## src/rtl/delta_frame_ctrl_pkg.sv

```systemverilog
// rtl/delta_frame_ctrl_pkg.sv - shared types and default sizes for the delta-frame sequencer
// Purpose: FSM state encoding and default geometry shared by the controller, its
//          address counter and its bus interface.
// Ports:   none (package).
package delta_frame_ctrl_pkg;

   // Encoding is visible on the debug state output, so the values are fixed.
   typedef enum logic [1:0] {
      ST_IDLE    = 2'd0,
      ST_CAPTURE = 2'd1,
      ST_TRACK   = 2'd2
   } state_t;

   localparam int DEF_COLOR_WIDTH  = 10;
   localparam int DEF_FRAME_PIXELS = 307200;   // 640x480
   localparam int DEF_ADDR_WIDTH   = 19;
   localparam int DEF_PERIOD_WIDTH = 8;

endpackage

```

## src/rtl/delta_frame_ctrl_if.sv

```systemverilog
// rtl/delta_frame_ctrl_if.sv - timing/config inputs and base-RAM/datapath outputs of the sequencer
// Purpose: bundles everything the controller exchanges with the video timing source,
//          the base-frame RAM and the delta datapath.
// Ports (controller view, slave modport):
//   i_enable, i_sof, i_de, i_capture_req        timing and capture control
//   i_cfg_period, i_cfg_threshold, i_cfg_is_filter  requested settings
//   o_base_wr_en, o_base_rd_en, o_base_addr     base-frame RAM port
//   o_is_not_blank, o_threshold, o_is_filter    delta datapath controls
//   o_base_valid, o_err_short, o_state          status / debug
interface delta_frame_ctrl_if #(
   parameter int COLOR_WIDTH  = 10,
   parameter int ADDR_WIDTH   = 19,
   parameter int PERIOD_WIDTH = 8
);
   logic                    i_enable;
   logic                    i_sof;
   logic                    i_de;
   logic                    i_capture_req;
   logic [PERIOD_WIDTH-1:0] i_cfg_period;
   logic [COLOR_WIDTH-1:0]  i_cfg_threshold;
   logic                    i_cfg_is_filter;

   logic                    o_base_wr_en;
   logic                    o_base_rd_en;
   logic [ADDR_WIDTH-1:0]   o_base_addr;
   logic                    o_is_not_blank;
   logic [COLOR_WIDTH-1:0]  o_threshold;
   logic                    o_is_filter;
   logic                    o_base_valid;
   logic                    o_err_short;
   logic [1:0]              o_state;

   // master: timing source / system side
   modport master (
      output i_enable, i_sof, i_de, i_capture_req, i_cfg_period, i_cfg_threshold, i_cfg_is_filter,
      input  o_base_wr_en, o_base_rd_en, o_base_addr, o_is_not_blank, o_threshold, o_is_filter,
             o_base_valid, o_err_short, o_state
   );

   // slave: the sequencer
   modport slave (
      input  i_enable, i_sof, i_de, i_capture_req, i_cfg_period, i_cfg_threshold, i_cfg_is_filter,
      output o_base_wr_en, o_base_rd_en, o_base_addr, o_is_not_blank, o_threshold, o_is_filter,
             o_base_valid, o_err_short, o_state
   );
endinterface

```

## src/rtl/delta_frame_ctrl_pixel_addr_counter.sv

```systemverilog
// rtl/delta_frame_ctrl_pixel_addr_counter.sv - sof-cleared saturating pixel address counter
// Purpose: counts active pixels within a frame and supplies the RAM address of the
//          current pixel; stops at FRAME_PIXELS so overlong frames never wrap.
// Ports:
//   i_clk, i_reset   clock, synchronous active-high reset
//   i_sof, i_de      start-of-frame pulse, pixel strobe
//   o_access         current de maps to a RAM location (combinational)
//   o_addr           address of the current pixel (combinational)
//   o_full           previous-frame count reached FRAME_PIXELS (valid at sof)
module delta_frame_ctrl_pixel_addr_counter #(
   parameter int FRAME_PIXELS = 307200,
   parameter int ADDR_WIDTH   = 19
) (
   input  logic                  i_clk,
   input  logic                  i_reset,
   input  logic                  i_sof,
   input  logic                  i_de,
   output logic                  o_access,
   output logic [ADDR_WIDTH-1:0] o_addr,
   output logic                  o_full
);
   localparam logic [ADDR_WIDTH-1:0] LP_FULL = ADDR_WIDTH'(FRAME_PIXELS);

   logic [ADDR_WIDTH-1:0] r_count;
   logic                  w_full;

   // A de coincident with sof is pixel 0 of the new frame, regardless of the old count.
   always_comb begin
      w_full   = (r_count == LP_FULL);
      o_full   = w_full;
      o_addr   = i_sof ? '0 : r_count;
      o_access = i_de && (i_sof || !w_full);
   end

   always_ff @(posedge i_clk) begin
      if (i_reset) begin
         r_count <= '0;
      end else if (i_sof) begin
         r_count <= i_de ? ADDR_WIDTH'(1) : '0;
      end else if (o_access) begin
         r_count <= r_count + ADDR_WIDTH'(1);
      end
   end
endmodule

```

## src/rtl/delta_frame_ctrl.sv

```systemverilog
// rtl/delta_frame_ctrl.sv - frame sequencer driving the base-frame RAM and delta datapath
// Purpose: IDLE/CAPTURE/TRACK sequencer. CAPTURE writes live pixels into the base RAM,
//          TRACK reads them back alongside live video; frame-boundary shadowing of
//          threshold/filter settings, manual and periodic recapture.
// Ports:
//   i_clk, i_reset   clock, synchronous active-high reset
//   bus (slave)      timing/config inputs, RAM/datapath/status outputs (delta_frame_ctrl_if)
module delta_frame_ctrl
   import delta_frame_ctrl_pkg::*;
#(
   parameter int COLOR_WIDTH  = DEF_COLOR_WIDTH,
   parameter int FRAME_PIXELS = DEF_FRAME_PIXELS,
   parameter int ADDR_WIDTH   = DEF_ADDR_WIDTH,
   parameter int PERIOD_WIDTH = DEF_PERIOD_WIDTH
) (
   input  logic              i_clk,
   input  logic              i_reset,
   delta_frame_ctrl_if.slave bus
);
   state_t                  r_state;
   state_t                  w_state_nx;
   logic                    w_refresh;
   logic                    w_enter_capture;
   logic                    w_access;
   logic                    w_full;
   logic [ADDR_WIDTH-1:0]   w_addr;

   logic                    r_pending;
   logic [PERIOD_WIDTH-1:0] r_frame_cnt;
   logic                    r_base_wr_en;
   logic                    r_base_rd_en;
   logic [ADDR_WIDTH-1:0]   r_base_addr;
   logic [COLOR_WIDTH-1:0]  r_threshold;
   logic                    r_is_filter;
   logic                    r_base_valid;
   logic                    r_err_short;

   delta_frame_ctrl_pixel_addr_counter #(
      .FRAME_PIXELS (FRAME_PIXELS),
      .ADDR_WIDTH   (ADDR_WIDTH)
   ) u_pixel_addr_counter (
      .i_clk    (i_clk),
      .i_reset  (i_reset),
      .i_sof    (bus.i_sof),
      .i_de     (bus.i_de),
      .o_access (w_access),
      .o_addr   (w_addr),
      .o_full   (w_full)
   );

   always_comb begin
      w_state_nx = r_state;
      // Refresh fires on the sof that closes the cfg_period-th tracked frame.
      w_refresh  = (bus.i_cfg_period != '0) &&
                   (r_frame_cnt == (bus.i_cfg_period - PERIOD_WIDTH'(1)));
      case (r_state)
         ST_IDLE: begin
            if (bus.i_sof && bus.i_enable) w_state_nx = ST_CAPTURE;
         end
         ST_CAPTURE: begin
            if (bus.i_sof) begin
               if (!bus.i_enable)  w_state_nx = ST_IDLE;
               else if (w_full)    w_state_nx = ST_TRACK;
            end
         end
         ST_TRACK: begin
            if (bus.i_sof) begin
               if (!bus.i_enable)
                  w_state_nx = ST_IDLE;
               else if (r_pending || bus.i_capture_req || w_refresh)
                  w_state_nx = ST_CAPTURE;
            end
         end
         default: w_state_nx = ST_IDLE;
      endcase
      w_enter_capture = (w_state_nx == ST_CAPTURE) && (r_state != ST_CAPTURE);
   end

   always_ff @(posedge i_clk) begin
      if (i_reset) begin
         r_state      <= ST_IDLE;
         r_pending    <= 1'b0;
         r_frame_cnt  <= '0;
         r_base_wr_en <= 1'b0;
         r_base_rd_en <= 1'b0;
         r_base_addr  <= '0;
         r_threshold  <= '0;
         r_is_filter  <= 1'b0;
         r_base_valid <= 1'b0;
         r_err_short  <= 1'b0;
      end else begin
         r_state <= w_state_nx;

         // The buffer is being overwritten from the first written pixel on.
         if (w_enter_capture)
            r_base_valid <= 1'b0;
         else if (r_state == ST_CAPTURE && bus.i_sof && w_full)
            r_base_valid <= 1'b1;

         if (r_state == ST_CAPTURE && bus.i_sof && !w_full)
            r_err_short <= 1'b1;

         // Entering CAPTURE satisfies any outstanding request.
         if (w_state_nx == ST_CAPTURE)
            r_pending <= 1'b0;
         else if (bus.i_capture_req && r_state != ST_CAPTURE)
            r_pending <= 1'b1;

         if (w_state_nx != ST_TRACK)
            r_frame_cnt <= '0;
         else if (r_state == ST_TRACK && bus.i_sof)
            r_frame_cnt <= r_frame_cnt + PERIOD_WIDTH'(1);

         if (bus.i_sof) begin
            r_threshold <= bus.i_cfg_threshold;
            r_is_filter <= bus.i_cfg_is_filter;
         end

         // Mode of the pixel is the mode of its frame, which a coincident sof has just set.
         r_base_wr_en <= w_access && (w_state_nx == ST_CAPTURE);
         r_base_rd_en <= w_access && (w_state_nx == ST_TRACK);
         if (w_access && w_state_nx != ST_IDLE)
            r_base_addr <= w_addr;
      end
   end

   assign bus.o_base_wr_en   = r_base_wr_en;
   assign bus.o_base_rd_en   = r_base_rd_en;
   assign bus.o_base_addr    = r_base_addr;
   assign bus.o_is_not_blank = r_base_rd_en && r_base_valid;
   assign bus.o_threshold    = r_threshold;
   assign bus.o_is_filter    = r_is_filter;
   assign bus.o_base_valid   = r_base_valid;
   assign bus.o_err_short    = r_err_short;
   assign bus.o_state        = r_state;
endmodule

```

## src/flat_wrapper.sv

```systemverilog
// flat-port wrapper written by rule: the top's interface ports become plain ports
module delta_frame_ctrl_flat import delta_frame_ctrl_pkg::*;
#(
   parameter int COLOR_WIDTH  = DEF_COLOR_WIDTH,
   parameter int FRAME_PIXELS = DEF_FRAME_PIXELS,
   parameter int ADDR_WIDTH   = DEF_ADDR_WIDTH,
   parameter int PERIOD_WIDTH = DEF_PERIOD_WIDTH
)
  (i_clk, i_reset, bus_i_enable, bus_i_sof, bus_i_de, bus_i_capture_req, bus_i_cfg_period, bus_i_cfg_threshold, bus_i_cfg_is_filter, bus_o_base_wr_en, bus_o_base_rd_en, bus_o_base_addr, bus_o_is_not_blank, bus_o_threshold, bus_o_is_filter, bus_o_base_valid, bus_o_err_short, bus_o_state);
  delta_frame_ctrl_if #(.COLOR_WIDTH(COLOR_WIDTH), .ADDR_WIDTH(ADDR_WIDTH), .PERIOD_WIDTH(PERIOD_WIDTH)) bus_i ();
  input  logic i_clk;
  input  logic i_reset;
  input wire logic [$bits(bus_i.i_enable)-1:0] bus_i_enable;
  input wire logic [$bits(bus_i.i_sof)-1:0] bus_i_sof;
  input wire logic [$bits(bus_i.i_de)-1:0] bus_i_de;
  input wire logic [$bits(bus_i.i_capture_req)-1:0] bus_i_capture_req;
  input wire logic [$bits(bus_i.i_cfg_period)-1:0] bus_i_cfg_period;
  input wire logic [$bits(bus_i.i_cfg_threshold)-1:0] bus_i_cfg_threshold;
  input wire logic [$bits(bus_i.i_cfg_is_filter)-1:0] bus_i_cfg_is_filter;
  output wire logic [$bits(bus_i.o_base_wr_en)-1:0] bus_o_base_wr_en;
  output wire logic [$bits(bus_i.o_base_rd_en)-1:0] bus_o_base_rd_en;
  output wire logic [$bits(bus_i.o_base_addr)-1:0] bus_o_base_addr;
  output wire logic [$bits(bus_i.o_is_not_blank)-1:0] bus_o_is_not_blank;
  output wire logic [$bits(bus_i.o_threshold)-1:0] bus_o_threshold;
  output wire logic [$bits(bus_i.o_is_filter)-1:0] bus_o_is_filter;
  output wire logic [$bits(bus_i.o_base_valid)-1:0] bus_o_base_valid;
  output wire logic [$bits(bus_i.o_err_short)-1:0] bus_o_err_short;
  output wire logic [$bits(bus_i.o_state)-1:0] bus_o_state;
  assign bus_i.i_enable = bus_i_enable;
  assign bus_i.i_sof = bus_i_sof;
  assign bus_i.i_de = bus_i_de;
  assign bus_i.i_capture_req = bus_i_capture_req;
  assign bus_i.i_cfg_period = bus_i_cfg_period;
  assign bus_i.i_cfg_threshold = bus_i_cfg_threshold;
  assign bus_i.i_cfg_is_filter = bus_i_cfg_is_filter;
  assign bus_o_base_wr_en = bus_i.o_base_wr_en;
  assign bus_o_base_rd_en = bus_i.o_base_rd_en;
  assign bus_o_base_addr = bus_i.o_base_addr;
  assign bus_o_is_not_blank = bus_i.o_is_not_blank;
  assign bus_o_threshold = bus_i.o_threshold;
  assign bus_o_is_filter = bus_i.o_is_filter;
  assign bus_o_base_valid = bus_i.o_base_valid;
  assign bus_o_err_short = bus_i.o_err_short;
  assign bus_o_state = bus_i.o_state;
  delta_frame_ctrl #(.COLOR_WIDTH(COLOR_WIDTH), .FRAME_PIXELS(FRAME_PIXELS), .ADDR_WIDTH(ADDR_WIDTH), .PERIOD_WIDTH(PERIOD_WIDTH)) u_core (.i_clk(i_clk), .i_reset(i_reset), .bus(bus_i));
endmodule
```

## config.mk

```make
export PLATFORM = ihp-sg13g2
export DESIGN_NAME = delta_frame_ctrl_flat
export DESIGN_NICKNAME = d
export VERILOG_FILES = /design/src/rtl/delta_frame_ctrl_pkg.sv /design/src/rtl/delta_frame_ctrl_if.sv /design/src/rtl/delta_frame_ctrl_pixel_addr_counter.sv /design/src/rtl/delta_frame_ctrl.sv /design/src/flat_wrapper.sv
export SDC_FILE = /design/constraint.sdc
export NUM_CORES = 1
export LEC_CHECK = 0
export BUFFER_PORTS_ARGS = -buffer_cell sg13g2_buf_2
export CAP_MARGIN = 10
export CELL_PAD_IN_SITES_DETAIL_PLACEMENT = 1
export CELL_PAD_IN_SITES_GLOBAL_PLACEMENT = 2
export CORE_MARGIN = 35
export CORE_UTILIZATION = 37
export DETAILED_ROUTE_END_ITERATION = 8
export GPL_TIMING_DRIVEN = 0
export MAX_ROUTING_LAYER = Metal4
export PLACE_DENSITY_LB_ADDON = 0.1
export SLEW_MARGIN = 20
export SYNTH_ARGS = -nofsm -noshare
export SYNTH_HDL_FRONTEND = slang
export SYNTH_SLANG_ARGS = --single-unit
```

## constraint.sdc

```tcl
create_clock -name i_clk -period 1.55 [get_ports i_clk]
set_input_delay 0.0775 -clock i_clk [delete_from_list [all_inputs] [get_ports i_clk]]
set_output_delay 0.0775 -clock i_clk [all_outputs]
set_load 0.005 [all_outputs]
```

=== Word-level counts from Yosys, hierarchy flattened ===
Index checks and enable logic that the tools add are counted.

* Add/sub/neg operators: 3
* Eq/ne operators: 8
* Muxes and demuxes: 12
* Reduce and logical (&&, ||, !) cells: 24

{| class="wikitable"
|+ Operators by type and width
! cell !! number
|-
| two-way mux 19 bit || 3
|-
| adder 19 x 1 -> 19 bit, second input constant || 1
|-
| equality test 19 bit, second input constant || 1
|-
| two-way mux 2 bit || 7
|-
| logical AND 1 bit || 13
|-
| adder 8 x 1 -> 8 bit, second input constant || 1
|-
| equality test 8 bit || 1
|-
| nonzero test 8 bit || 1
|-
| subtractor 8 x 1 -> 8 bit, second input constant || 1
|-
| case mux 2 bit (3 select lines) || 1
|-
| OR reduction 2 bit || 3
|-
| equality test 2 x 1 -> 1 bit, second input constant || 2
|-
| equality test 2 bit, second input constant || 2
|-
| nonzero test 2 bit || 2
|-
| logical OR 1 bit || 3
|-
| logical NOT 2 bit || 1
|-
| inequality test 2 x 1 -> 1 bit, second input constant || 1
|-
| inequality test 2 bit, second input constant || 1
|-
| logical NOT 1 bit || 1
|-
| two-way mux 1 bit || 1
|}

* Register bits after elaboration: 64
* Output and inout port bits: 37
* Word-level logic and storage cells: 58

=== Depth between registers and ports, before layout ===
Gate-level depths: netlist (run 1).

* Depth after elaboration: 11
* Gate-level depth with buffers: 9
* Gate-level depth less buffers: 7

=== Modules after synthesis ===
Synthesis (run 1) repeated with hierarchy kept, for this count alone.

* Cell total of the unflattened synthesis: 385
* Area total of the unflattened synthesis: 6,174.4 um^2

{| class="wikitable"
|+ By module, submodules not included
! module !! times used !! cells an instance !! area an instance (um^2) !! sequential area each (um^2)
|-
| delta_frame_ctrl || 1 || 254 || 4,178.5 || 2,204.5
|-
| delta_frame_ctrl_pixel_addr_counter || 1 || 131 || 1,995.8 || 930.8
|}

=== Worst setup path before layout (run 1) ===
OpenSTA, ideal clock, no wires.

* Kind: reg-to-reg
* Start point: register u_core.u_pixel_addr_counter.r_count[4]
* End point: register u_core.u_pixel_addr_counter.r_count[18]
* Library setup time: 0.122 ns
* Data arrival time: 1.142 ns
* Path slack: 0.286 ns
* Stages on the path, launching flop included: 8
* Period minus slack after synthesis: 1.264 ns
* Cell sequence: dfrbpq_1 > and4_1 > nand3_1 > nor4_2 > nor2b_2 > nand4_1 > xor2_1 > nor2_1

* Word-level cells in the longest chain between the ends: 5
* Elaborated cells on any way between the ends: 8
* Those cells by class: add/sub (1); eq/ne (1); mux (2); reduce/logical (4)

{| class="wikitable"
|+ RTL lines
! what !! RTL line !! RTL
|-
| start: declaration || delta_frame_ctrl_pixel_addr_counter.sv:24 || <nowiki>logic [ADDR_WIDTH-1:0] r_count;</nowiki>
|-
| start signal: assignment || delta_frame_ctrl_pixel_addr_counter.sv:39 || <nowiki>r_count <= i_de ? ADDR_WIDTH'(1) : '0;</nowiki>
|-
| start signal: assignment || delta_frame_ctrl_pixel_addr_counter.sv:41 || <nowiki>r_count <= r_count + ADDR_WIDTH'(1);</nowiki>
|-
| branches (longest 5 deep; another with adder 19 x 1 -> 19 bit) || n/a ||
|}

Several ways; the timed one is not identified. The select of a mux whose other input is x is not followed.
A chain may end at the register's enable or synchronous reset.

=== Worst setup path in the final report (run 1) ===
* Start point: register u_core.u_pixel_addr_counter.r_count[11]
* End point: register u_core.u_pixel_addr_counter.r_count[18]

Same word-level chain as after synthesis.

==> reports/metrics.yaml, run 1 <==
metal4_length_um: 86
drive_above_1_share_pct: 21.39
synth-compound-area-share_pct: 8.044
r2r_slack_ps: 60
hp-class: "input pin to flop"
rsz0062_at_grt: "yes"
drv_fanout: 1
leakage_uw: 0.4369
seqPwrFrac_pct: 60.5
syn_inst: 353
grt.metal3_usage_pct: 7.268
max_freq_ghz: 0.6697
cp_max_fo: 8
clk_pin_slew_ps: 30
finClkSkew_ps: 3.961
seq_area_um2: 3157
metal3_length_um: 5653
run_status: "finished with violations"
n_antenna_cell: 0
synth_area_um2: 5886
ys_seq_area_share_pct: 53.27
synth_seq_cells: 64
place_inst: 495
clock_path_buffers: 2
place_hpwl_um: 10850
synth_top_area_share_pct: 53.27
synth_area_leader_cell: "dfrbpq_1"
period_needed_ps: 1493
cap_violations: 0
cts-root-buf: "buf_4"
port_buffers: 60
multi_input_area_um2: 2593
grt_pass1_vias: 3121
clock_latency_ps: 340
drv_slew: 0
vias: 2888
metal4_usage_pct: 0
syn_avg_cell_area_um2: 16.67
yosysWarnings: 1
die_y_um: 196.1
fillers: 1055
critPathLaunchType: "flop"
drc: 0
vias_per_cell: 5.280
area_growth_pct: 37.24
p_switching_uw: 590.7
busiest_layer: "Metal2"
htreeDepth: 4
maxSlewHeadroom_pct: 90.56
drt_pass1_iterations: 4
r2r_cells: 12
metal2_usage_pct: 12.67
p_sw_share_pct: 15.71
cts_buffers: 17
grt_pass1_wl_um: 21050
hold_end: "u_core.bus.o_base_wr_en$_SDFF_PP0_"
synthTopCellsByArea: "dfrbpq_1, a21oi_1, nor2_1"
synth-main-ff-cell: "dfrbpq_1"
grt_start_max_net_pins: 17
synth-simple-area-share_pct: 26.36
synth_mux_area_share_pct: 0.3083
ioPinCount: 62
wl_per_cell_um: 25.43
power_frac_clock_pct: 32.8
hold_start: "bus_i_de"
p_int_uw: 3169
synth-xor-area-share_pct: 8.138
routed_wl_um: 13910
crit_type: "flop to flop"
fp.dieW_um: 196.1
dieArea_um2: 38470
holdPathStages: 4
place_ws_ps: -343.6
final_nets: 574
power_density_nw_per_um2: 465.5
fin_crit_sh_pct: 96.33
power_uw: 3760
violations: "fanout limit"
ir_worst_vdd_mv: 6.327
initial_core_util_pct: 38.69
row_count: 32
whs_ps: 32.81
ys_types: 32
synth_comb_area_leader: "simple AND/OR/NAND/NOR gates"
cp-end-kind: "flop"
antenna_found_initial: 0
setup_viol: 0
worstPathRequired_ps: 1760
cts_tree: "built"
grt.overflow.total: 0
final_core_util_pct: 53.10
clock-sinks: 64
gp_congestion: 0.6303
final_hold_viol_count: 0
r2r_start: "u_core.u_pixel_addr_counter.r_count[11]$_SDFFE_PP0P_"
ant_nets: 0
finalNonFillerCells: 547
worst_pin_slew_ps: 236.8
track_usage_pct: 6.696
wl_metal2_um: 8169
pwr-share-comb_pct: 6.8
core_area_um2: 15210
worstReg2RegEnd: "u_core.u_pixel_addr_counter.r_count[18]$_SDFFE_PP0P_"
layout_setup_ws_ps: 56.87
drtIter0Drc: 101
worstPathArrival_ps: 1710
nWellTaps: 0
synthesized netlist by cell type (2+ instances only):
library cell and count:
nor4_1 9, nor3_1 10, xnor2_1 18, nor2b_1 5, nand3_1 28, nand2_1 36
nand4_1 9, dfrbpq_1 64, and4_1 2, and2_1 8, nor2_1 38, buf_2 2
a22oi_1 2, o21ai_1 4, inv_1 13, a221oi_1 3, buf_1 11, or2_1 2
a21oi_1 38, nand2b_1 23, nor4_2 2, xor2_1 15, buf_4 2
cells in the final DEF, fill, tap and decap left out, types with 4 or more instances in the layout:
cell type and instances:
nand4_1 9, o21ai_1 4, inv_1 13, nand2_1 36
dfrbpq_1 52, nor2_1 38, xnor2_1 18, nor4_1 6
and2_1 8, nor4_2 5, a21oi_1 36, dlygate4sd3_1 13
nand3_1 28, buf_1 44, nand2b_1 22, xor2_1 15
nor3_1 8, tiehi 64, buf_2 62, buf_8 22
dfrbpq_2 12
through the flow:
stage | area (um^2) | TNS, ps
floorplan | 6343 | 0
global placement | 6887 | 0
detailed placement | 7025 | -5904
CTS | 7816 | 0
global route | 8078 | -135.1
finish | 8078 | 0
power by group through the flow:
| stage | sequential (uW) | clock, uW | combinational [uW] |
|---|---|---|---|
| after floorplan | 2290 | 0 | 104 |
| after global placement | 2300 | 0 | 177 |
| after detailed placement | 2290 | 0 | 195 |
| after CTS | 2270 | 1270 | 227 |
| after global routing | 2270 | 1330 | 281 |
| final | 2270 | 1230 | 254 |
cells by family (layout without fill, tap and decap cells):
| family | count (synthesis) | count (layout) |
|---|---|---|
| AND/OR/NAND/NOR | 176 | 176 |
| buffers and inverters | 29 | 160 |
| flip-flops | 64 | 64 |
| other | 1 | 64 |
| AO/OA/AOI/OAI | 49 | 49 |
| XOR/XNOR | 33 | 33 |
| multiplexers | 1 | 1 |
layer usage:
metal   vias to the layer above  share of wire [%]
Metal5                        -                  0
Metal4                        0               0.62
Metal3                       23                 41
Metal1                     1585                  -
Metal2                     1280                 59
final cells by class:
cell class / instances / area share, %
clock buffer: 17 / 4.852
tie: 64 / 5.750
timing repair buffer: 115 / 14.89
inverter: 13 / 0.8760
multi-input combinational: 259 / 32.10
sequential: 64 / 39.08
buffer: 15 / 2.448
sequential cells by signal, indices dropped and copies added, names as in the netlist:
signal                               count
u_core.bus.o_base_addr                  19
u_core.u_pixel_addr_counter.r_count     19
u_core.bus.o_threshold                  10
u_core.r_frame_cnt                       8
u_core.bus.o_state                       2
u_core.bus.o_base_rd_en                  1
u_core.bus.o_base_valid                  1
u_core.bus.o_base_wr_en                  1
u_core.bus.o_err_short                   1
u_core.bus.o_is_filter                   1
u_core.r_pending                         1
critical path, stage by stage, from the launching register on:
cell and delay (ps):
dfrbpq_2 220, nor4_2 140, nand4_1 160, buf_1 110
buf_1 70, buf_1 70, nor3_2 120, nor2b_2 80
buf_8 90, buf_8 80, nand4_1 60, xor2_1 110
nor2_1 40
how the worst max path moves through the flow:
stage / endpoint / cells after the start / start
floorplan: u_core.u_pixel_addr_counter.r_count[18]$_SDFFE_PP0P_ / 7 / u_core.u_pixel_addr_counter.r_count[4]$_SDFFE_PP0P_
global placement: u_core.bus.o_base_addr[12]$_SDFFE_PP0P_ / 9 / u_core.u_pixel_addr_counter.r_count[4]$_SDFFE_PP0P_
detailed placement: u_core.bus.o_base_addr[18]$_SDFFE_PP0P_ / 11 / u_core.u_pixel_addr_counter.r_count[4]$_SDFFE_PP0P_
CTS: u_core.u_pixel_addr_counter.r_count[15]$_SDFFE_PP0P_ / 12 / u_core.u_pixel_addr_counter.r_count[7]$_SDFFE_PP0P_
global route: u_core.bus.o_base_addr[18]$_SDFFE_PP0P_ / 11 / u_core.u_pixel_addr_counter.r_count[7]$_SDFFE_PP0P_
finish: u_core.u_pixel_addr_counter.r_count[18]$_SDFFE_PP0P_ / 12 / u_core.u_pixel_addr_counter.r_count[11]$_SDFFE_PP0P_
what timing repair did:
| action | 4_1_cts | 5_1_grt |
|---|---|---|
| setup buffers | 11 | 15 |
| endpoints found under the setup margin | 42 | 44 |
| pin swaps | 4 | 17 |
| endpoints found under the hold margin | 14 | 0 |
| resized for setup | 24 | 24 |
| hold buffers | 13 | 0 |
Note: power is estimated with default switching activity, not from simulation.
==> inputs of run 2 (changes only) <==
Clock period 1.55 ns to 1.4 ns, I/O delays scaled along.
==> run 2 against run 1 <==
  * Utilization is 1.5 points higher
  * Final cell count is 3.5% higher
  * Fmax increased by 1.8%
  * First-iteration DRC count up 5.9%
  * Clock skew increased by 0.94 ps
  * Global-route usage up 0.12 points
  * Highest routed layer unchanged
  * Sequential cell count did not move
  * Via count increased by 2.7%
  * The run ends with fanout limit, setup timing unresolved
  * Sequential power grew 11%
  * Die area is the same
==> reports/metrics.yaml, run 2 (synthesis results as in run 1) <==
final_area_um2: 8303  # +2.8%
row_count: 32  # unchanged
maxSlewHeadroom_pct: 91.23  # +0.68 points
gp_congestion: 0.6303  # unchanged
cts-root-buf: "buf_4"
clock_latency_ps: 340  # about the same
port_buffers: 60  # unchanged
grt.overflow.total: 0  # unchanged
finClkSkew_ps: 4.906  # +0.9445 ps
period_needed_ps: 1467  # -26.56 ps
final_common_cell: "tiehi"
drive_above_1_share_pct: 24.03  # +2.6 points
fp.dieW_um: 196.1  # unchanged
cts_buffers: 17  # unchanged
final_cell_mix: "tiehi, buf_2, buf_1, dfrbpq_1, nand2_1"
fin_crit_sh_pct: 104.8  # +8.4 points
hp-class: "input pin to flop"
wl_per_cell_um: 25.60  # +0.69%
power_uw: 4170  # +11%
vias: 2965  # +2.7%
max_freq_ghz: 0.6819  # +1.8%
grt_pass1_vias: 3151  # +0.96%
ir_worst_vdd_mv: 7.064  # +12%
run_status: "finished with violations"
rsz0062_at_grt: "yes"
crit_type: "flop to flop"
vias_per_cell: 5.239  # -0.78%
core_area_um2: 15210  # unchanged
setup_viol: 27  # +27
drc: 0  # unchanged
initial_core_util_pct: 38.69  # unchanged
place_hpwl_um: 10850  # unchanged
worstPathArrival_ps: 1680  # -30 ps
area_growth_pct: 41.06
htreeDepth: 4  # unchanged
die_y_um: 196.1  # unchanged
routed_wl_um: 14490  # +4.2%
final_hold_viol_count: 0  # unchanged
grt_start_max_net_pins: 17  # unchanged
cp-end-kind: "flop"
clock-sinks: 64  # unchanged
cap_violations: 0  # unchanged
drtIter0Drc: 107  # +5.9%
antenna_found_initial: 0  # unchanged
worst_pin_slew_ps: 219.8  # -16.94 ps
worstPathRequired_ps: 1610  # -150 ps
grt_pass1_wl_um: 21460  # +2.0%
ant_nets: 0  # unchanged
nWellTaps: 0  # unchanged
drv_slew: 0  # unchanged
clk_pin_slew_ps: 30  # about the same
ioPinCount: 62  # unchanged
drv_fanout: 1  # unchanged
cts_tree: "built"
fillers: 1053  # -0.19%
whs_ps: 69.58  # +36.77 ps
layout_setup_ws_ps: -66.58  # -123.4 ps
leakage_uw: 0.4222  # -3.4%
clock_path_buffers: 2  # unchanged
critPathLaunchType: "flop"
power_density_nw_per_um2: 502.3  # +7.9%
dpl-instance-area_um2: 7025  # unchanged
track_usage_pct: 6.819  # +0.12 points
cp_max_fo: 8  # unchanged
violations: "fanout limit, setup timing"
dieArea_um2: 38470  # unchanged
drt_pass1_iterations: 5  # +1
n_antenna_cell: 0  # unchanged
final_nets: 593  # +3.3%
==> run 2: cell types whose count changed in the layout (fill, tap and decap cells not counted), moves of 2 or more <==
| cell | before | now |
|---|---|---|
| buf_1 | 44 | 60 |
| nor2_1 | 38 | 29 |
| nor2_2 | 0 | 9 |
| a21oi_1 | 36 | 33 |
| a21oi_2 | 3 | 6 |
| buf_4 | 3 | 5 |
==> run 2: power by group <==
part | internal [uW] | switching, uW
registers | 2510 | 10.3
clock network | 860 | 509
logic | 140 | 143
total | 3510 | 662
==> run 2: metal layers <==
metal   up-vias  track usage, %  wire length, um
Metal3       31           7.259             5747
Metal5        -               -                0
Metal4        0               0              170
Metal2     1315           13.08             8574
Metal1     1619               -                -
==> run 2: final timing paths <==
kind	from	end	cells past startpoint	slack, ps
setup / recovery	u_core.u_pixel_addr_counter.r_count[3]$_SDFFE_PP0P_	u_core.r_frame_cnt[7]$_SDFFE_PP0P_	11	-70
hold / removal	bus_i_enable	u_core.bus.o_state[0]$_SDFF_PP0_	5	70
setup reg to reg	u_core.u_pixel_addr_counter.r_count[3]$_SDFFE_PP0P_	u_core.r_frame_cnt[7]$_SDFFE_PP0P_	11	-70
hold reg to reg	u_core.r_pending$_SDFFE_PP0P_	u_core.r_pending$_SDFFE_PP0P_	2	300
==> run 2: layout make-up <==
| class | instances | area, um^2 | share of cell area [%] |
|---|---|---|---|
| Clock buffer | 17 | 391.9 | 4.720 |
| Sequential cell | 64 | 3159 | 38.05 |
| Inverter | 13 | 76.20 | 0.9178 |
| Multi-Input combinational cell | 259 | 2656 | 31.99 |
| Timing Repair Buffer | 134 | 1375 | 16.56 |
| Buffer | 15 | 179.6 | 2.163 |
| Tie cell | 64 | 464.5 | 5.594 |
==> run 2: critical path: stages, from the launching register on <==
cell,delay (ps)
dfrbpq_2,210
nor4_2,160
nand4_1,180
or2_1,160
buf_1,70
buf_2,80
nor2b_2,60
a21o_1,110
a22oi_1,60
buf_2,110
buf_8,100
nor2_2,50
==> run 2: timing repair <==
| item | 4_1_cts | 5_1_grt |
|---|---|---|
| hold buffers | 13 | 0 |
| endpoints found under the setup margin | 46 | 51 |
| resized for setup | 39 | 31 |
| pin swaps | 12 | 27 |
| endpoints found under the hold margin | 14 | 0 |
| setup buffers | 25 | 24 |
==> run 2: stage by stage <==
stage | TNS (ps) | utilization, % | std cells | worst slack, ps
floorplan | 0 | - | 416 | 135.9
global placement | -3310 | 45.28 | 476 | -144.1
detailed placement | -12330 | 46.18 | 495 | -493.6
CTS | -1026 | 52.71 | 546 | -82.52
global route | -3514 | 54.58 | 566 | -136.7
finish | -936.9 | 54.58 | 566 | -66.58
